## src/rtl/alu_pkg.sv

```systemverilog
// alu_pkg: constants and types shared by the ALU datapath blocks.
// Holds the operand width, the multiplier FSM state encoding and the
// number of shift-and-add steps performed per multiply.
package alu_pkg;

    localparam int ALU_WIDTH = 32;
    localparam int MUL_STEPS = 32;
    localparam int MUL_CNT_W = 5;

    // Step counter value on the final shift-and-add step.
    localparam logic [MUL_CNT_W-1:0] MUL_CNT_LAST = 5'd31;

    localparam logic [1:0] MUL_IDLE = 2'd0;
    localparam logic [1:0] MUL_RUN  = 2'd1;
    localparam logic [1:0] MUL_DONE = 2'd2;

    typedef enum logic [1:0] {
        ST_IDLE    = MUL_IDLE,
        ST_RUN     = MUL_RUN,
        ST_DONE    = MUL_DONE,
        ST_ILLEGAL = 2'd3
    } mul_state_e;

endpackage : alu_pkg

```

## src/rtl/seq_mul32_adder.sv

```systemverilog
// thirtyTwoBitAdder: the ALU's 32-bit adder, S + Cout = A + B + Cin.
// Ports:
//   A, B  in  32 : addends
//   Cin   in  1  : carry in
//   S     out 32 : sum
//   Cout  out 1  : carry out
module thirtyTwoBitAdder (
    input  logic [31:0] A,
    input  logic [31:0] B,
    input  logic        Cin,
    output logic [31:0] S,
    output logic        Cout
);

    assign {Cout, S} = {1'b0, A} + {1'b0, B} + {32'd0, Cin};

endmodule : thirtyTwoBitAdder

```

## src/rtl/seq_mul32.sv

```systemverilog
// seq_mul32: sequential unsigned 32x32 -> 64-bit shift-and-add multiplier.
// One partial-product step per clock through a single thirtyTwoBitAdder.
// Ports:
//   clk      in  1   : clock, rising edge
//   rst      in  1   : asynchronous active-high reset
//   start    in  1   : launch a multiply (sampled only in IDLE)
//   a        in  32  : multiplicand, captured on the accepting edge
//   b        in  32  : multiplier, captured on the accepting edge
//   busy     out 1   : high while an operation is in RUN or DONE
//   done     out 1   : one-cycle pulse when product updates
//   product  out 64  : registered result, held until the next completion
// WIDTH must stay 32: the adder it drives is fixed at 32 bits.
module seq_mul32
    import alu_pkg::*;
#(
    parameter int WIDTH = ALU_WIDTH
) (
    input  logic               clk,
    input  logic               rst,
    input  logic               start,
    input  logic [WIDTH-1:0]   a,
    input  logic [WIDTH-1:0]   b,
    output logic               busy,
    output logic               done,
    output logic [2*WIDTH-1:0] product
);

    mul_state_e               state_q,   state_d;
    logic [WIDTH-1:0]         acc_q,     acc_d;
    logic [WIDTH-1:0]         mq_q,      mq_d;
    logic [WIDTH-1:0]         mcand_q,   mcand_d;
    logic [MUL_CNT_W-1:0]     cnt_q,     cnt_d;
    logic [2*WIDTH-1:0]       product_q, product_d;
    logic                     busy_q,    busy_d;
    logic                     done_q,    done_d;

    logic [WIDTH-1:0]         add_b_s;
    logic [WIDTH-1:0]         add_sum_s;
    logic                     add_cout_s;
    logic [2*WIDTH-1:0]       step_s;

    // Add the multiplicand only when the current multiplier bit is set.
    assign add_b_s = mq_q[0] ? mcand_q : {WIDTH{1'b0}};

    thirtyTwoBitAdder u_adder (
        .A    (acc_q),
        .B    (add_b_s),
        .Cin  (1'b0),
        .S    (add_sum_s),
        .Cout (add_cout_s)
    );

    // 65-bit {Cout, S, mq} shifted right by one: Cout lands in acc[31].
    assign step_s = {add_cout_s, add_sum_s, mq_q[WIDTH-1:1]};

    // Next-state, datapath and output decode.
    always_comb begin
        state_d   = state_q;
        acc_d     = acc_q;
        mq_d      = mq_q;
        mcand_d   = mcand_q;
        cnt_d     = cnt_q;
        product_d = product_q;
        case (state_q)
            ST_IDLE: begin
                if (start) begin
                    mcand_d = a;
                    mq_d    = b;
                    acc_d   = {WIDTH{1'b0}};
                    cnt_d   = {MUL_CNT_W{1'b0}};
                    state_d = ST_RUN;
                end else begin
                    state_d = ST_IDLE;
                end
            end
            ST_RUN: begin
                {acc_d, mq_d} = step_s;
                // Wraps 31 -> 0 on the final step; unused until the next load.
                cnt_d = cnt_q + 5'd1;
                if (cnt_q == MUL_CNT_LAST) begin
                    product_d = step_s;
                    state_d   = ST_DONE;
                end else begin
                    state_d = ST_RUN;
                end
            end
            ST_DONE: begin
                state_d = ST_IDLE;
            end
            default: begin
                state_d = ST_IDLE;
            end
        endcase
        // Flags are registered from the next state so they line up with it.
        busy_d = (state_d == ST_RUN) || (state_d == ST_DONE);
        done_d = (state_d == ST_DONE);
    end

    // State, datapath and output registers.
    always_ff @(posedge clk or posedge rst) begin
        if (rst) begin
            state_q   <= ST_IDLE;
            acc_q     <= {WIDTH{1'b0}};
            mq_q      <= {WIDTH{1'b0}};
            mcand_q   <= {WIDTH{1'b0}};
            cnt_q     <= {MUL_CNT_W{1'b0}};
            product_q <= {(2*WIDTH){1'b0}};
            busy_q    <= 1'b0;
            done_q    <= 1'b0;
        end else begin
            state_q   <= state_d;
            acc_q     <= acc_d;
            mq_q      <= mq_d;
            mcand_q   <= mcand_d;
            cnt_q     <= cnt_d;
            product_q <= product_d;
            busy_q    <= busy_d;
            done_q    <= done_d;
        end
    end

    assign busy    = busy_q;
    assign done    = done_q;
    assign product = product_q;

endmodule : seq_mul32
```

## config.mk

```make
export PLATFORM = asap7
export DESIGN_NAME = seq_mul32
export DESIGN_NICKNAME = d
export VERILOG_FILES = /design/src/rtl/alu_pkg.sv /design/src/rtl/seq_mul32_adder.sv /design/src/rtl/seq_mul32.sv
export SDC_FILE = /design/constraint.sdc
export NUM_CORES = 1
export LEC_CHECK = 0
export ABC_CLOCK_PERIOD_IN_PS = 750
export BUFFER_PORTS_ARGS = -buffer_cell BUFx3_ASAP7_75t_R
export CAP_MARGIN = 20
export CORE_UTILIZATION = 55
export CORNER = TC
export CTS_BUF_LIST = BUFx8_ASAP7_75t_R BUFx16f_ASAP7_75t_R
export DETAILED_ROUTE_END_ITERATION = 6
export PLACE_DENSITY = 0.77
export SYNTH_ARGS = -nofsm -noshare
export SYNTH_HDL_FRONTEND = slang
export SYNTH_SLANG_ARGS = --single-unit
export TNS_END_PERCENT = 20
```

## constraint.sdc

```tcl
# times in ps, capacitances in fF
create_clock -name clk -period 750 [get_ports clk]
set_clock_uncertainty 5 [all_clocks]
set_input_delay 75 -clock clk [delete_from_list [all_inputs] [get_ports clk]]
set_output_delay 75 -clock clk [all_outputs]
set_load 0.5 [all_outputs]
```

; After elaboration in Yosys (flattened, before gate mapping)
; Cells that the tools add are included.
[word_totals]
out_inout_bits = 66
ff_bits = 169
[op_classes]
n_addsub = 2
n_eq_ne = 5
n_mux = 10
n_reduce_logical = 6
[ops]
columns = op, n
row1 = $pmux W32 S2, 2
row2 = $mux W32, 3
row3 = $add A32 B32 Y33, 1
row4 = $pmux W5 S2, 1
row5 = $reduce_and A2 Y1, 3
row6 = $add A5 B1 Y5 const B, 1
row7 = $eq A5 B5 Y1 const B, 1
row8 = $mux W5, 1
row9 = $eq A2 B1 Y1 const B, 2
row10 = $pmux W2 S2, 1
row11 = $eq A2 B2 Y1 const B, 1
row12 = $logic_not A2 Y1, 1
row13 = $mux W2, 1
row14 = $ne A2 B2 Y1 const B, 1
row15 = $reduce_bool A2 Y1, 1
row16 = $logic_or A1 B1 Y1, 1
row17 = $mux W1, 1

; Longest topological paths before layout
; Gate-level depths: netlist of run 1.
[logic_depth]
word_depth = 5
mapped_depth = 16

; Hierarchy
; Synthesis of run 1 repeated with hierarchy kept, for this count alone.
[hier_totals]
cells_unflattened = 984
hier_area_um2 = 144.357
[modules_own_cells]
columns = module, cells_each, seq_area_each_um2, area_per_inst_um2, instances
row1 = seq_mul32, 716, 63.685, 112.922, 1
row2 = thirtyTwoBitAdder, 268, 0.000, 31.434, 1

; Worst setup path before layout of run 1
; OpenSTA, ideal clock, no wires.
[synth_path]
path_kind = register to register
from = reg mq_q[0]
to = reg acc_q[11]
t_arrival_ps = 550.4
setup_slack_ps = 167.4
stages_incl_launch_ff = 17
required_time_ps = 717.8
n_path_buf = 6
cell_sequence = DFFASRHQNx1 BUFx6f BUFx6f BUFx3 BUFx2 BUFx2 BUFx2 OR2x2 FAx1 INVx1 OA21x2 OR3x1 AO33x2 AO211x2 NAND2x1 XNOR2x2 OAI22x1
[synth_via]
elab_chain_len = 3
[synth_lines]
columns = item, line
row1 = from (decl), seq_mul32.sv:30  ; logic [WIDTH-1:0] mq_q, mq_d;
row2 = from (signal assigned), seq_mul32.sv:104  ; mq_q <= {WIDTH{1'b0}};
row3 = from (signal assigned), seq_mul32.sv:113  ; mq_q <= mq_d;
row4 = $mux W32, seq_mul32.sv:43  ; assign add_b_s = mq_q[0] ? mcand_q : {WIDTH{1'b0}};
row5 = $add A32 B32 Y33, seq_mul32_adder.sv:15  ; assign {Cout, S} = {1'b0, A} + {1'b0, B} + {32'd0, Cin};
row6 = $pmux W32 S2, seq_mul32.sv:64  ; case (state_q)
row7 = to (signal assigned), seq_mul32.sv:103  ; acc_q <= {WIDTH{1'b0}};
row8 = to (decl), seq_mul32.sv:29  ; logic [WIDTH-1:0] acc_q, acc_d;
; Every way passes these cells.
; A chain may end at the register's enable or synchronous reset.

; Worst setup path in the final report of run 1
[layout_path]
from = reg mq_q[0]
to = reg acc_q[16]
; Same word-level chain as after synthesis.

==> flow_summary.rst, run 1 <==
.. list-table::
   :header-rows: 1

   * - Metric
     - Value
   * - Post-DP HPWL
     - 2700 um
   * - Data required time at the worst endpoint
     - 800 ps
   * - Flop and latch count out of synthesis
     - 168
   * - Minimum period implied by the final worst setup slack
     - 530 ps
   * - Placed instance count
     - 1639
   * - Number of port buffers
     - 132
   * - Power per standard cell area
     - 12200 nW/um2
   * - Top Ports
     - 133
   * - RSZ-0062 raised after global routing
     - false
   * - Latest clock arrival within the worst-skew pair
     - 84 ps
   * - TritonCTS buffer count
     - 17
   * - GPL Wtd Cong
     - 0.615
   * - Largest net degree at the start of global routing
     - 100
   * - Reg-to-reg slack, setup
     - 220 ps
   * - Data arrival, critical path
     - 580 ps
   * - # diodes
     - 0
   * - Number of distinct library cells after synthesis
     - 48
   * - Highest Clock Rate
     - 1.89 GHz
   * - CTS Hold Bufs
     - 0
   * - Ratio of final minimum period to clock period
     - 70.7%
   * - Worst setup EP type
     - register
   * - Part of the Yosys area used for sequential elements
     - 35.8%
   * - Kind of start point of the critical path
     - register
   * - CTS-repair resized insts
     - 0
   * - Leading register cell type out of synthesis
     - DFFASRHQNx1_ASAP7_75t_R
   * - Depth of the worst hold-timing path
     - 2
   * - Synth warnings
     - 1
   * - Worst rel slew slack
     - 15.1%
   * - Clock transition at the register clock pins on the worst setup and hold paths after CTS
     - 15 ps
   * - Setup TNS
     - 0 ps
   * - Max Transition Viols Final
     - 0
   * - Destination of the worst register-to-register timing path
     - acc_q[16]$_DFFE_PP0P_
   * - Sequential cell area
     - 63.7 um2
   * - Post-CTS repair timing setup buffer count
     - 0
   * - Status
     - finished, final reports clean
   * - Global route overflow
     - 0
   * - Cell taking the most area after synthesis
     - DFFASRHQNx1_ASAP7_75t_R
   * - Antenna Nets Post-Route
     - 0
   * - Worst min-delay path startpoint
     - a[12]
   * - Placement Rows
     - 66
   * - Share of the core filled with cells in the final layout
     - 62.6%
   * - Cell area after layout
     - 200 um2
   * - Post-synth top area share
     - 35.8%
   * - Top cells by area, synth
     - DFFASRHQNx1_ASAP7_75t_R (36%), XNOR2x2_ASAP7_75t_R (6.3%), OA21x2_ASAP7_75t_R (6.1%), NAND2x1_ASAP7_75t_R (5.3%), INVx1_ASAP7_75t_R (4.3%)
   * - Ratio of cells with drive above 1 in the final layout
     - 32.4%
   * - Core area
     - 319 um2
   * - Final setup fails
     - 0
   * - Worst ir drop on vdd
     - 0.00372 V
   * - Detail Route M3 WL
     - 1780 um
   * - Via total after detailed routing
     - 13000
   * - Fraction of synthesis flops using an asynchronous set or reset pin
     - 100%
   * - Wire length on M4
     - 456 um
   * - M2 WL
     - 1410 um
   * - Gate count of the mapped netlist
     - 1310
   * - Fill cells
     - 1666
   * - Max capacitance violation total
     - 0
   * - Initial core utilization
     - 55.7%
   * - Overall die height
     - 20.0 um
   * - First-pass GRT wire length
     - 5900 um
   * - Pin slew with the least headroom to its limit
     - 272 ps
   * - Iteration count of the initial detailed-routing pass
     - 4
   * - Clock Path Buffers
     - 2
   * - Post-route non-filler standard cell count
     - 1671
   * - Count of final hold-check violations
     - 0
   * - Via count of the first global-routing pass
     - 11600
   * - TritonCTS clock tree
     - built
   * - Clock Sink Count
     - 168
   * - Global routing usage summed across all routing layers
     - 11.3%
   * - DR iter-0 viols
     - 357
   * - Worst Hold Endpoint
     - mcand_q[12]$_DFFE_PP0P_
   * - Area delta synth->final
     - 12.5%
   * - Residual DRC count
     - 0
   * - Area taken by multi-input logic gates
     - 97.6 um2
   * - Root buffer selected by CTS
     - BUFx8_ASAP7_75t_R
   * - Combined area of all synthesized cells
     - 178 um2
   * - Routed Wire Length
     - 3760 um
   * - Reg2reg start
     - mq_q[0]$_DFFE_PP0P_
   * - Nets@finish
     - 1594
   * - Die span in x
     - 20.0 um
   * - Via-to-Cell Ratio
     - 7.78
   * - Register-to-Register Path Depth
     - 9
   * - Biggest fanout along the worst timing path
     - 37
   * - Die area
     - 399 um2
   * - Start-to-end type of the worst setup path
     - register to register
   * - Routed wire per std cell
     - 2.25 um
   * - Mean area per synthesized cell
     - 0.136 um2
   * - Min-Delay Path Class
     - input pin to register
   * - Placed Area
     - 193 um2
   * - H-tree depth
     - 4
   * - Reported leakage power
     - 0.137 uW
critical path, cell delays in order (launching register included):
cell and delay [ps]:
DFFASRHQNx1_ASAP7_75t_R 63, BUFx3_ASAP7_75t_R 57, INVx1_ASAP7_75t_R 102, AND5x1_ASAP7_75t_R 68, OR4x1_ASAP7_75t_R 41, AO32x1_ASAP7_75t_R 43, AOI21x1_ASAP7_75t_R 31, OA21x2_ASAP7_75t_R 32
XNOR2x2_ASAP7_75t_R 38, OAI22x1_ASAP7_75t_R 15
cells in the final DEF, fill, tap and decap left out, types with 11 or more instances in the layout:
| cell | count |
|---|---|
| INVx1_ASAP7_75t_R | 175 |
| DFFASRHQNx1_ASAP7_75t_R | 168 |
| TIEHIx1_ASAP7_75t_R | 168 |
| BUFx3_ASAP7_75t_R | 141 |
| NAND2x1_ASAP7_75t_R | 108 |
| OA21x2_ASAP7_75t_R | 107 |
| XNOR2x2_ASAP7_75t_R | 70 |
| NOR2x1_ASAP7_75t_R | 46 |
| OR2x2_ASAP7_75t_R | 46 |
| AO21x1_ASAP7_75t_R | 46 |
| OR3x1_ASAP7_75t_R | 45 |
| AOI21x1_ASAP7_75t_R | 39 |
| AOI22x1_ASAP7_75t_R | 32 |
| AO22x1_ASAP7_75t_R | 31 |
| AND3x1_ASAP7_75t_R | 30 |
| OR4x1_ASAP7_75t_R | 30 |
| MAJx2_ASAP7_75t_R | 22 |
| AND2x2_ASAP7_75t_R | 22 |
| OR5x1_ASAP7_75t_R | 21 |
| OAI22x1_ASAP7_75t_R | 20 |
| OAI21x1_ASAP7_75t_R | 19 |
| BUFx16f_ASAP7_75t_R | 16 |
| AND4x1_ASAP7_75t_R | 14 |
| AO221x1_ASAP7_75t_R | 13 |
| AO32x1_ASAP7_75t_R | 11 |
| AO33x2_ASAP7_75t_R | 11 |
synth_stat cells, drive strengths merged (9+ instances only):
cell and number:
INV 175, DFFASRHQN 168, BUF 114, NAND2 108
OA21 107, XNOR2 74, AO21 47, NOR2 46
OR2 46, OR3 45, AOI21 39, AOI22 32
AO22 31, AND3 30, OR4 30, AND2 22
MAJ 22, OR5 21, OAI22 20, OAI21 19
AND4 14, AO221 13, AO32 11, AO33 11
AO211 9, OA31 9
metal layers:
metal	global-route usage [%]	up-vias	part of all wire, %
M1	-	4779	-
M2	27.9	7187	37
M3	21.6	930	47
M4	3.23	101	12
M5	2.93	0	3.2
M6	0	0	0
M7	0	-	0
final cells by class:
cell class / count / share of cell area, %
Tap cell: 132 / 1.92
Multi-Input combinational cell: 852 / 48.8
Sequential cell: 168 / 31.8
Timing Repair Buffer: 144 / 6.38
Clock buffer: 19 / 2.83
Clock inverter: 13 / 0.700
Inverter: 175 / 3.86
Tie cell: 168 / 3.67
how the worst max path moves through the flow:
stage	startpoint	end	slack (ps)
final	mq_q[0]$_DFFE_PP0P_	acc_q[16]$_DFFE_PP0P_	220
after global routing	mq_q[0]$_DFFE_PP0P_	acc_q[16]$_DFFE_PP0P_	202
after CTS	mq_q[0]$_DFFE_PP0P_	acc_q[20]$_DFFE_PP0P_	222
after detailed placement	mq_q[0]$_DFFE_PP0P_	acc_q[20]$_DFFE_PP0P_	228
after global placement	mq_q[0]$_DFFE_PP0P_	acc_q[20]$_DFFE_PP0P_	234
after floorplan	mq_q[0]$_DFFE_PP0P_	acc_q[11]$_DFFE_PP0P_	167
per-stage QoR:
stage,hold WS [ps],setup WS (ps),power (uW)
3_5_place_dp,56.6,228,2140
3_3_place_gp,56.3,234,2120
5_1_grt,3.07,202,2520
6_report,7.73,220,2440
4_1_cts,7.67,222,2430
2_1_floorplan,54.5,167,1970
sequential cells by signal (all words and copies together) (netlist names):
name     flops
mcand_q     32
acc_q       32
mq_q        32
product     64
cnt_q        5
done         1
busy         1
state_q      1
cells by family (layout without fill, tap and decap cells):
| logic type | after synthesis | in the layout | share of synthesized area (%) |
|---|---|---|---|
| fa+ha+maj | 23 | 23 | 1.74 |
| other cells | 1 | 168 | 0.0246 |
| xor+xnor | 77 | 77 | 6.98 |
| buf+inv | 289 | 351 | 9.26 |
| simple gates | 375 | 375 | 19.6 |
| compound gates | 377 | 377 | 26.6 |
| flops | 168 | 168 | 35.8 |
where the power goes:
group | total, uW | internal, uW | switching, uW
clock | 290 | 169 | 122
combinational | 1480 | 790 | 693
sequential | 663 | 462 | 202
total | 2440 | 1420 | 1020
No activity file was read; power rests on OpenSTA's default activity.
==> run 2, diff against run 1 <==
- ABC_CLOCK_PERIOD_IN_PS: 750 -> 455
- PLACE_DENSITY: 0.77 -> 0.8
- clock period: 750 -> 455 ps (I/O delays scaled with it)
==> flow_summary.rst, run 2 (synthesis results as in run 1) <==
.. list-table::
   :header-rows: 1

   * - Metric
     - Value
   * - Status
     - finished, final reports clean
   * - Antenna Nets Post-Route
     - 0 (unchanged)
   * - GPL Wtd Cong
     - 0.614 (-0.13%)
   * - Latest clock arrival within the worst-skew pair
     - 81 ps (-3 ps)
   * - Hold slack
     - 1.99 ps (-5.73 ps)
   * - First-pass GRT wire length
     - 6280 um (+6.4%)
   * - Area delta synth->final
     - 18.3%
   * - Share of the core filled with cells in the final layout
     - 65.8% (+3.2 points)
   * - Setup TNS
     - 0 ps (unchanged)
   * - Placement Rows
     - 66 (unchanged)
   * - Kind of start point of the critical path
     - register
   * - TritonCTS buffer count
     - 17 (unchanged)
   * - Data required time at the worst endpoint
     - 502 ps (-297 ps)
   * - Biggest fanout along the worst timing path
     - 5 (-86%)
   * - Start-to-end type of the worst setup path
     - register to register
   * - Placed instance count
     - 1663 (+1.5%)
   * - Die span in x
     - 20.0 um (unchanged)
   * - Global route overflow
     - 0 (unchanged)
   * - Worst setup EP type
     - register
   * - Root buffer selected by CTS
     - BUFx8_ASAP7_75t_R
   * - Initial core utilization
     - 55.7% (unchanged)
   * - Power per standard cell area
     - 19500 nW/um2 (+60%)
   * - Global routing usage summed across all routing layers
     - 11.9% (+0.62 points)
   * - Clock Sink Count
     - 168 (unchanged)
   * - Max Transition Viols Final
     - 0 (unchanged)
   * - Die area
     - 399 um2 (unchanged)
   * - Clock transition at the register clock pins on the worst setup and hold paths after CTS
     - 14 ps (about the same)
   * - Count of final hold-check violations
     - 0 (unchanged)
   * - Placed Area
     - 196 um2 (+1.3%)
   * - Via count of the first global-routing pass
     - 12300 (+6.3%)
   * - Most common library cell in the layout ignoring fill and taps
     - INVx1_ASAP7_75t_R
   * - Worst rel slew slack
     - 15.4% (+0.24 points)
   * - CTS-repair resized insts
     - 0 (unchanged)
   * - Iteration count of the initial detailed-routing pass
     - 6 (+2)
   * - Min-Delay Path Class
     - input pin to async pin
   * - Via-to-Cell Ratio
     - 7.70 (-1.0%)
   * - Minimum period implied by the final worst setup slack
     - 445 ps (-84.7 ps)
   * - Worst ir drop on vdd
     - 0.00674 V (+81%)
   * - Clock Path Buffers
     - 2 (unchanged)
   * - Core area
     - 319 um2 (unchanged)
   * - Highest Clock Rate
     - 2.25 GHz (+19%)
   * - Overall die height
     - 20.0 um (unchanged)
   * - Fill cells
     - 1553 (-6.8%)
   * - Max capacitance violation total
     - 0 (unchanged)
   * - TritonCTS clock tree
     - built
   * - Pin slew with the least headroom to its limit
     - 271 ps (-0.776 ps)
   * - Via total after detailed routing
     - 13700 (+5.8%)
   * - Post-route non-filler standard cell count
     - 1786 (+6.9%)
   * - Routed wire per std cell
     - 2.22 um (-1.5%)
   * - # diodes
     - 0 (unchanged)
   * - H-tree depth
     - 4 (unchanged)
   * - Reported leakage power
     - 0.148 uW (+8.1%)
   * - Top Ports
     - 133 (unchanged)
   * - Ratio of final minimum period to clock period
     - 97.8% (+27 points)
   * - DR iter-0 viols
     - 371 (+3.9%)
   * - Number of port buffers
     - 132 (unchanged)
   * - Largest net degree at the start of global routing
     - 83 (-17%)
   * - Post-DP HPWL
     - 2880 um (+6.6%)
   * - Commonest cells after routing, fill and taps aside
     - INVx1_ASAP7_75t_R (173), DFFASRHQNx1_ASAP7_75t_R (168), TIEHIx1_ASAP7_75t_R (168)
   * - Ratio of cells with drive above 1 in the final layout
     - 37.3% (+4.9 points)
   * - Nets@finish
     - 1709 (+7.2%)
   * - Max FFs per register
     - 64 (unchanged)
   * - Residual DRC count
     - 0 (unchanged)
   * - Data arrival, critical path
     - 493 ps (-87 ps)
   * - Routed Wire Length
     - 3960 um (+5.3%)
   * - Cell area after layout
     - 210 um2 (+5.1%)
   * - Final setup fails
     - 0 (unchanged)
==> run 2: cell count changes in the layout (fill, tap and decap cells not counted), sizes merged <==
cell | previous run | this run
INV | 187 | 184
BUF | 163 | 278
CKINVDC | 1 | 4
==> run 2: routing by layer <==
layer | up-vias | wire [um] | global-route usage, %
M1 | 5011 | - | -
M2 | 7483 | 1400 | 28.6
M3 | 1136 | 1970 | 24.1
M4 | 118 | 501 | 3.03
M5 | 0 | 92 | 2.49
M6 | 0 | 0 | 0
M7 | - | 0 | 0
==> run 2: layout make-up <==
class                      count  area, um2  share of cell area, %
tap                          132       3.85                   1.83
inverter                     175       7.74                   3.68
timing repair buffer         259       21.9                   10.4
clock inverter                13       2.38                   1.13
tie                          168       7.35                   3.49
sequential                   168       63.7                   30.3
multi-input combinational    852       97.7                   46.5
clock buffer                  19       5.66                   2.69
==> run 2: worst max-delay path: stages (launching register included) <==
cell and delay [ps]:
DFFASRHQNx1_ASAP7_75t_R 60, BUFx3_ASAP7_75t_R 29, OR2x2_ASAP7_75t_R 28, FAx1_ASAP7_75t_R 32, INVx1_ASAP7_75t_R 27, AO21x1_ASAP7_75t_R 27, AO221x1_ASAP7_75t_R 37, AO33x2_ASAP7_75t_R 53
AO211x2_ASAP7_75t_R 38, OA221x2_ASAP7_75t_R 38, XNOR2x1_ASAP7_75t_R 25, OAI22x1_ASAP7_75t_R 16
==> run 2: path summary, 6_finish.rpt <==
path                                      start                    end  slack (ps)  cells after the start
max                         mq_q[0]$_DFFE_PP0P_  acc_q[25]$_DFFE_PP0P_          10                     11
min                                         rst   mq_q[14]$_DFFE_PP0P_           2                      4
max reg2reg                 mq_q[0]$_DFFE_PP0P_  acc_q[25]$_DFFE_PP0P_          10                     11
min reg2reg                mq_q[12]$_DFFE_PP0P_   mq_q[12]$_DFFE_PP0P_          56                      1
max in group asynchronous                   rst   mq_q[17]$_DFFE_PP0P_         308                      5
min in group clk                           b[2]    mq_q[2]$_DFFE_PP0P_           3                      4
==> run 2: power by group <==
group | switching [uW] | leakage [uW] | internal (uW)
logic | 1190 | 0.107 | 1340
registers | 312 | 0.0299 | 761
clock network | 219 | 0.0109 | 284
==> run 2: per-stage QoR <==
stage,worst slack (ps),total power (uW)
floorplan,-48.7,3260
global placement,27.3,3530
detailed placement,20.3,3560
CTS,10.1,4080
global route,-0.597,4240
finish,9.82,4100
==> run 2: timing repair <==
item,4_1_cts,5_1_grt
setup buffers,0,1
hold endpoints to repair,96,5
hold buffers,85,5
endpoints found under the setup margin,0,2
==> run 3, diff against run 2 <==
- CELL_PAD_IN_SITES_DETAIL_PLACEMENT: not set -> 1
- CELL_PAD_IN_SITES_GLOBAL_PLACEMENT: not set -> 1
- CORE_UTILIZATION: 55 -> 44
- PLACE_DENSITY: 0.8 -> not set
- PLACE_DENSITY_LB_ADDON: not set -> 0.1
- SETUP_SLACK_MARGIN: not set -> 50.0
==> flow_summary.rst, run 3 (synthesis results as in run 1) <==
.. list-table::
   :header-rows: 1

   * - Metric
     - Value
   * - Status
     - finished, final reports clean
   * - # diodes
     - 0 (unchanged)
   * - Nets@finish
     - 1753 (+2.6%)
   * - Root buffer selected by CTS
     - BUFx8_ASAP7_75t_R
   * - Worst setup timing slack at the placement stage
     - 16.9 ps (-3.37 ps)
   * - Die span in x
     - 22.1 um (+11%)
   * - Minimum period implied by the final worst setup slack
     - 437 ps (-8.16 ps)
   * - Via count of the first global-routing pass
     - 12800 (+3.5%)
   * - Area taken by multi-input logic gates
     - 97.9 um2 (+0.19%)
   * - Reg2reg start
     - mq_q[0]$_DFFE_PP0P_
   * - Total buffers and inverters traversed by the critical path
     - 4 (+2)
   * - TritonCTS clock tree
     - built
   * - Highest Clock Rate
     - 2.29 GHz (+1.9%)
   * - Largest net degree at the start of global routing
     - 66 (-20%)
   * - Start-to-end type of the worst setup path
     - register to register
   * - Min-Delay Path Class
     - input pin to register
   * - Commonest cells after routing, fill and taps aside
     - BUFx3_ASAP7_75t_R (185), INVx1_ASAP7_75t_R (173), DFFASRHQNx1_ASAP7_75t_R (168), TIEHIx1_ASAP7_75t_R (168)
   * - RSZ-0062 raised after global routing
     - true
   * - Fill cells
     - 2794 (+80%)
   * - Kind of start point of the critical path
     - register
   * - Global route overflow
     - 0 (unchanged)
   * - Power per standard cell area
     - 19500 nW/um2 (about the same)
   * - Overall die height
     - 22.1 um (+11%)
   * - Clock Path Buffers
     - 2 (unchanged)
   * - Max Transition Viols Final
     - 0 (unchanged)
   * - List of cells traversed by the critical path
     - BUFx6f, BUFx6f, BUFx3, BUFx16f, AOI21x1, OR3x1, AO33x2, OR2x2, NOR2x1, AO221x1, XNOR2x2, OAI22x1
   * - Biggest fanout along the worst timing path
     - 40 (+35)
   * - Die area
     - 488 um2 (+22%)
   * - Residual DRC count
     - 0 (unchanged)
   * - Ratio of final minimum period to clock period
     - 96.0% (-1.8 points)
   * - GPL Wtd Cong
     - 0.609 (-0.94%)
   * - Via total after detailed routing
     - 13900 (+0.74%)
   * - H-tree depth
     - 4 (unchanged)
   * - Data arrival, critical path
     - 487 ps (-6 ps)
   * - Sequential cell area
     - 63.7 um2 (unchanged)
   * - Worst min-delay path startpoint
     - a[31]
   * - Worst setup EP type
     - register
   * - Placed instance count
     - 1690 (+1.6%)
   * - Cell area after layout
     - 215 um2 (+2.5%)
   * - Post-DP HPWL
     - 3220 um (+12%)
   * - Reg-to-reg slack, setup
     - 18 ps (+8 ps)
   * - DR iter-0 viols
     - 344 (-7.3%)
   * - Routed wire per std cell
     - 2.42 um (+8.9%)
   * - Max capacitance violation total
     - 0 (unchanged)
   * - Data required time at the worst endpoint
     - 505 ps (+2 ps)
   * - Area delta synth->final
     - 21.2%
   * - Ratio of cells with drive above 1 in the final layout
     - 39.0% (+1.7 points)
   * - Clock transition at the register clock pins on the worst setup and hold paths after CTS
     - 15 ps (about the same)
   * - Max FFs per register
     - 64 (unchanged)
   * - Global routing usage summed across all routing layers
     - 11.1% (-0.79 points)
   * - Worst stage delay on the critical path
     - 63 ps (+3 ps)
   * - Latest clock arrival within the worst-skew pair
     - 82 ps (about the same)
   * - Worst path top cell family by delay
     - compound AO/OA/AOI/OAI gates
   * - Initial core utilization
     - 44.4% (-11 points)
   * - Core area
     - 400 um2 (+25%)
   * - Clock Sink Count
     - 168 (unchanged)
   * - Placement Rows
     - 74 (+12%)
   * - Number of port buffers
     - 132 (unchanged)
   * - Setup TNS
     - 0 ps (unchanged)
   * - Most common library cell in the layout ignoring fill and taps
     - BUFx3_ASAP7_75t_R
   * - Routed Wire Length
     - 4460 um (+13%)
   * - First-pass GRT wire length
     - 6950 um (+11%)
   * - Depth of the worst hold-timing path
     - 4
   * - TritonCTS buffer count
     - 17 (unchanged)
   * - Hold slack
     - 14.2 ps (+12.2 ps)
   * - Cell with the largest stage delay on the worst path
     - DFFASRHQNx1_ASAP7_75t_R
   * - Worst ir drop on vdd
     - 0.00541 V (-20%)
   * - Count of final hold-check violations
     - 0 (unchanged)
   * - Placed Area
     - 197 um2 (+0.91%)
   * - Via-to-Cell Ratio
     - 7.50 (-2.5%)
   * - Pin slew with the least headroom to its limit
     - 190 ps (-80.9 ps)
   * - CP most frequent cell
     - BUFx6f_ASAP7_75t_R
   * - Worst rel slew slack
     - 40.7% (+25 points)
   * - Destination of the worst register-to-register timing path
     - acc_q[24]$_DFFE_PP0P_
   * - Reported leakage power
     - 0.155 uW (+4.9%)
   * - Final setup fails
     - 0 (unchanged)
   * - Iteration count of the initial detailed-routing pass
     - 4 (-2)
   * - Post-route non-filler standard cell count
     - 1846 (+3.4%)
   * - Setup slack of the critical path after layout
     - 18.0 ps (+8.16 ps)
   * - Register-to-Register Path Depth
     - 12 (+1)
   * - Antenna Nets Post-Route
     - 0 (unchanged)
   * - Worst Hold Endpoint
     - mcand_q[31]$_DFFE_PP0P_
   * - Top Ports
     - 133 (unchanged)
==> run 3: cell type report <==
type	instances	share of cell area, %
clock buffer	17	2.46
clock inverter	15	1.05
inverter	175	3.60
multi-input combinational	852	45.4
sequential	168	29.6
tap	148	2.00
tie	168	3.41
timing repair buffer	303	12.5
==> run 3: worst max-delay path by stage <==
stage	start	cells past startpoint	slack, ps	end
floorplan	mq_q[0]$_DFFE_PP0P_	16	-49	acc_q[11]$_DFFE_PP0P_
global placement	mq_q[0]$_DFFE_PP0P_	9	21	product[59]$_DFFE_PP0P_
detailed placement	mq_q[0]$_DFFE_PP0P_	9	17	product[59]$_DFFE_PP0P_
CTS	mq_q[0]$_DFFE_PP0P_	11	26	product[63]$_DFFE_PP0P_
global route	mq_q[0]$_DFFE_PP0P_	11	11	acc_q[25]$_DFFE_PP0P_
finish	mq_q[0]$_DFFE_PP0P_	12	18	acc_q[24]$_DFFE_PP0P_
==> run 3: power by group <==
group	switching, uW	internal (uW)	leakage (uW)
clock network	212	267	0.0102
registers	288	761	0.0299
logic	1260	1420	0.115
==> run 3: layer usage <==
metal	routed length (um)	global-route usage (%)	vias to the layer above
M1	-	-	5097
M2	1810	27.4	7953
M7	0	0	-
M4	350	2.25	101
M5	105	2.60	0
M6	0	0	0
M3	2190	22.2	699
==> run 3: repair_timing <==
item	4_1_cts	5_1_grt
endpoints found under the hold margin	125	0
pin swaps	16	13
gates cloned	4	0
gates resized for setup	12	0
setup buffers	18	5
hold buffers	97	0
setup endpoints to repair	47	48
==> run 3: per-stage QoR <==
step,power [uW],utilization [%]
6_report,4210,53.8
5_1_grt,4370,53.8
2_1_floorplan,3260,-
3_5_place_dp,3630,49.3
4_1_cts,4200,53.7
3_3_place_gp,3600,49.3
==> run 3: worst reg2reg max path, delay by kind of cell, from the launching register on <==
kind                      cells  stage delay (ps)
AOI/OAI and AO/OA             4              130
buffers and inverters         4               92
and+or+nand+nor               3               80
DFF                           1               63
xor gates and xnor gates      1               43
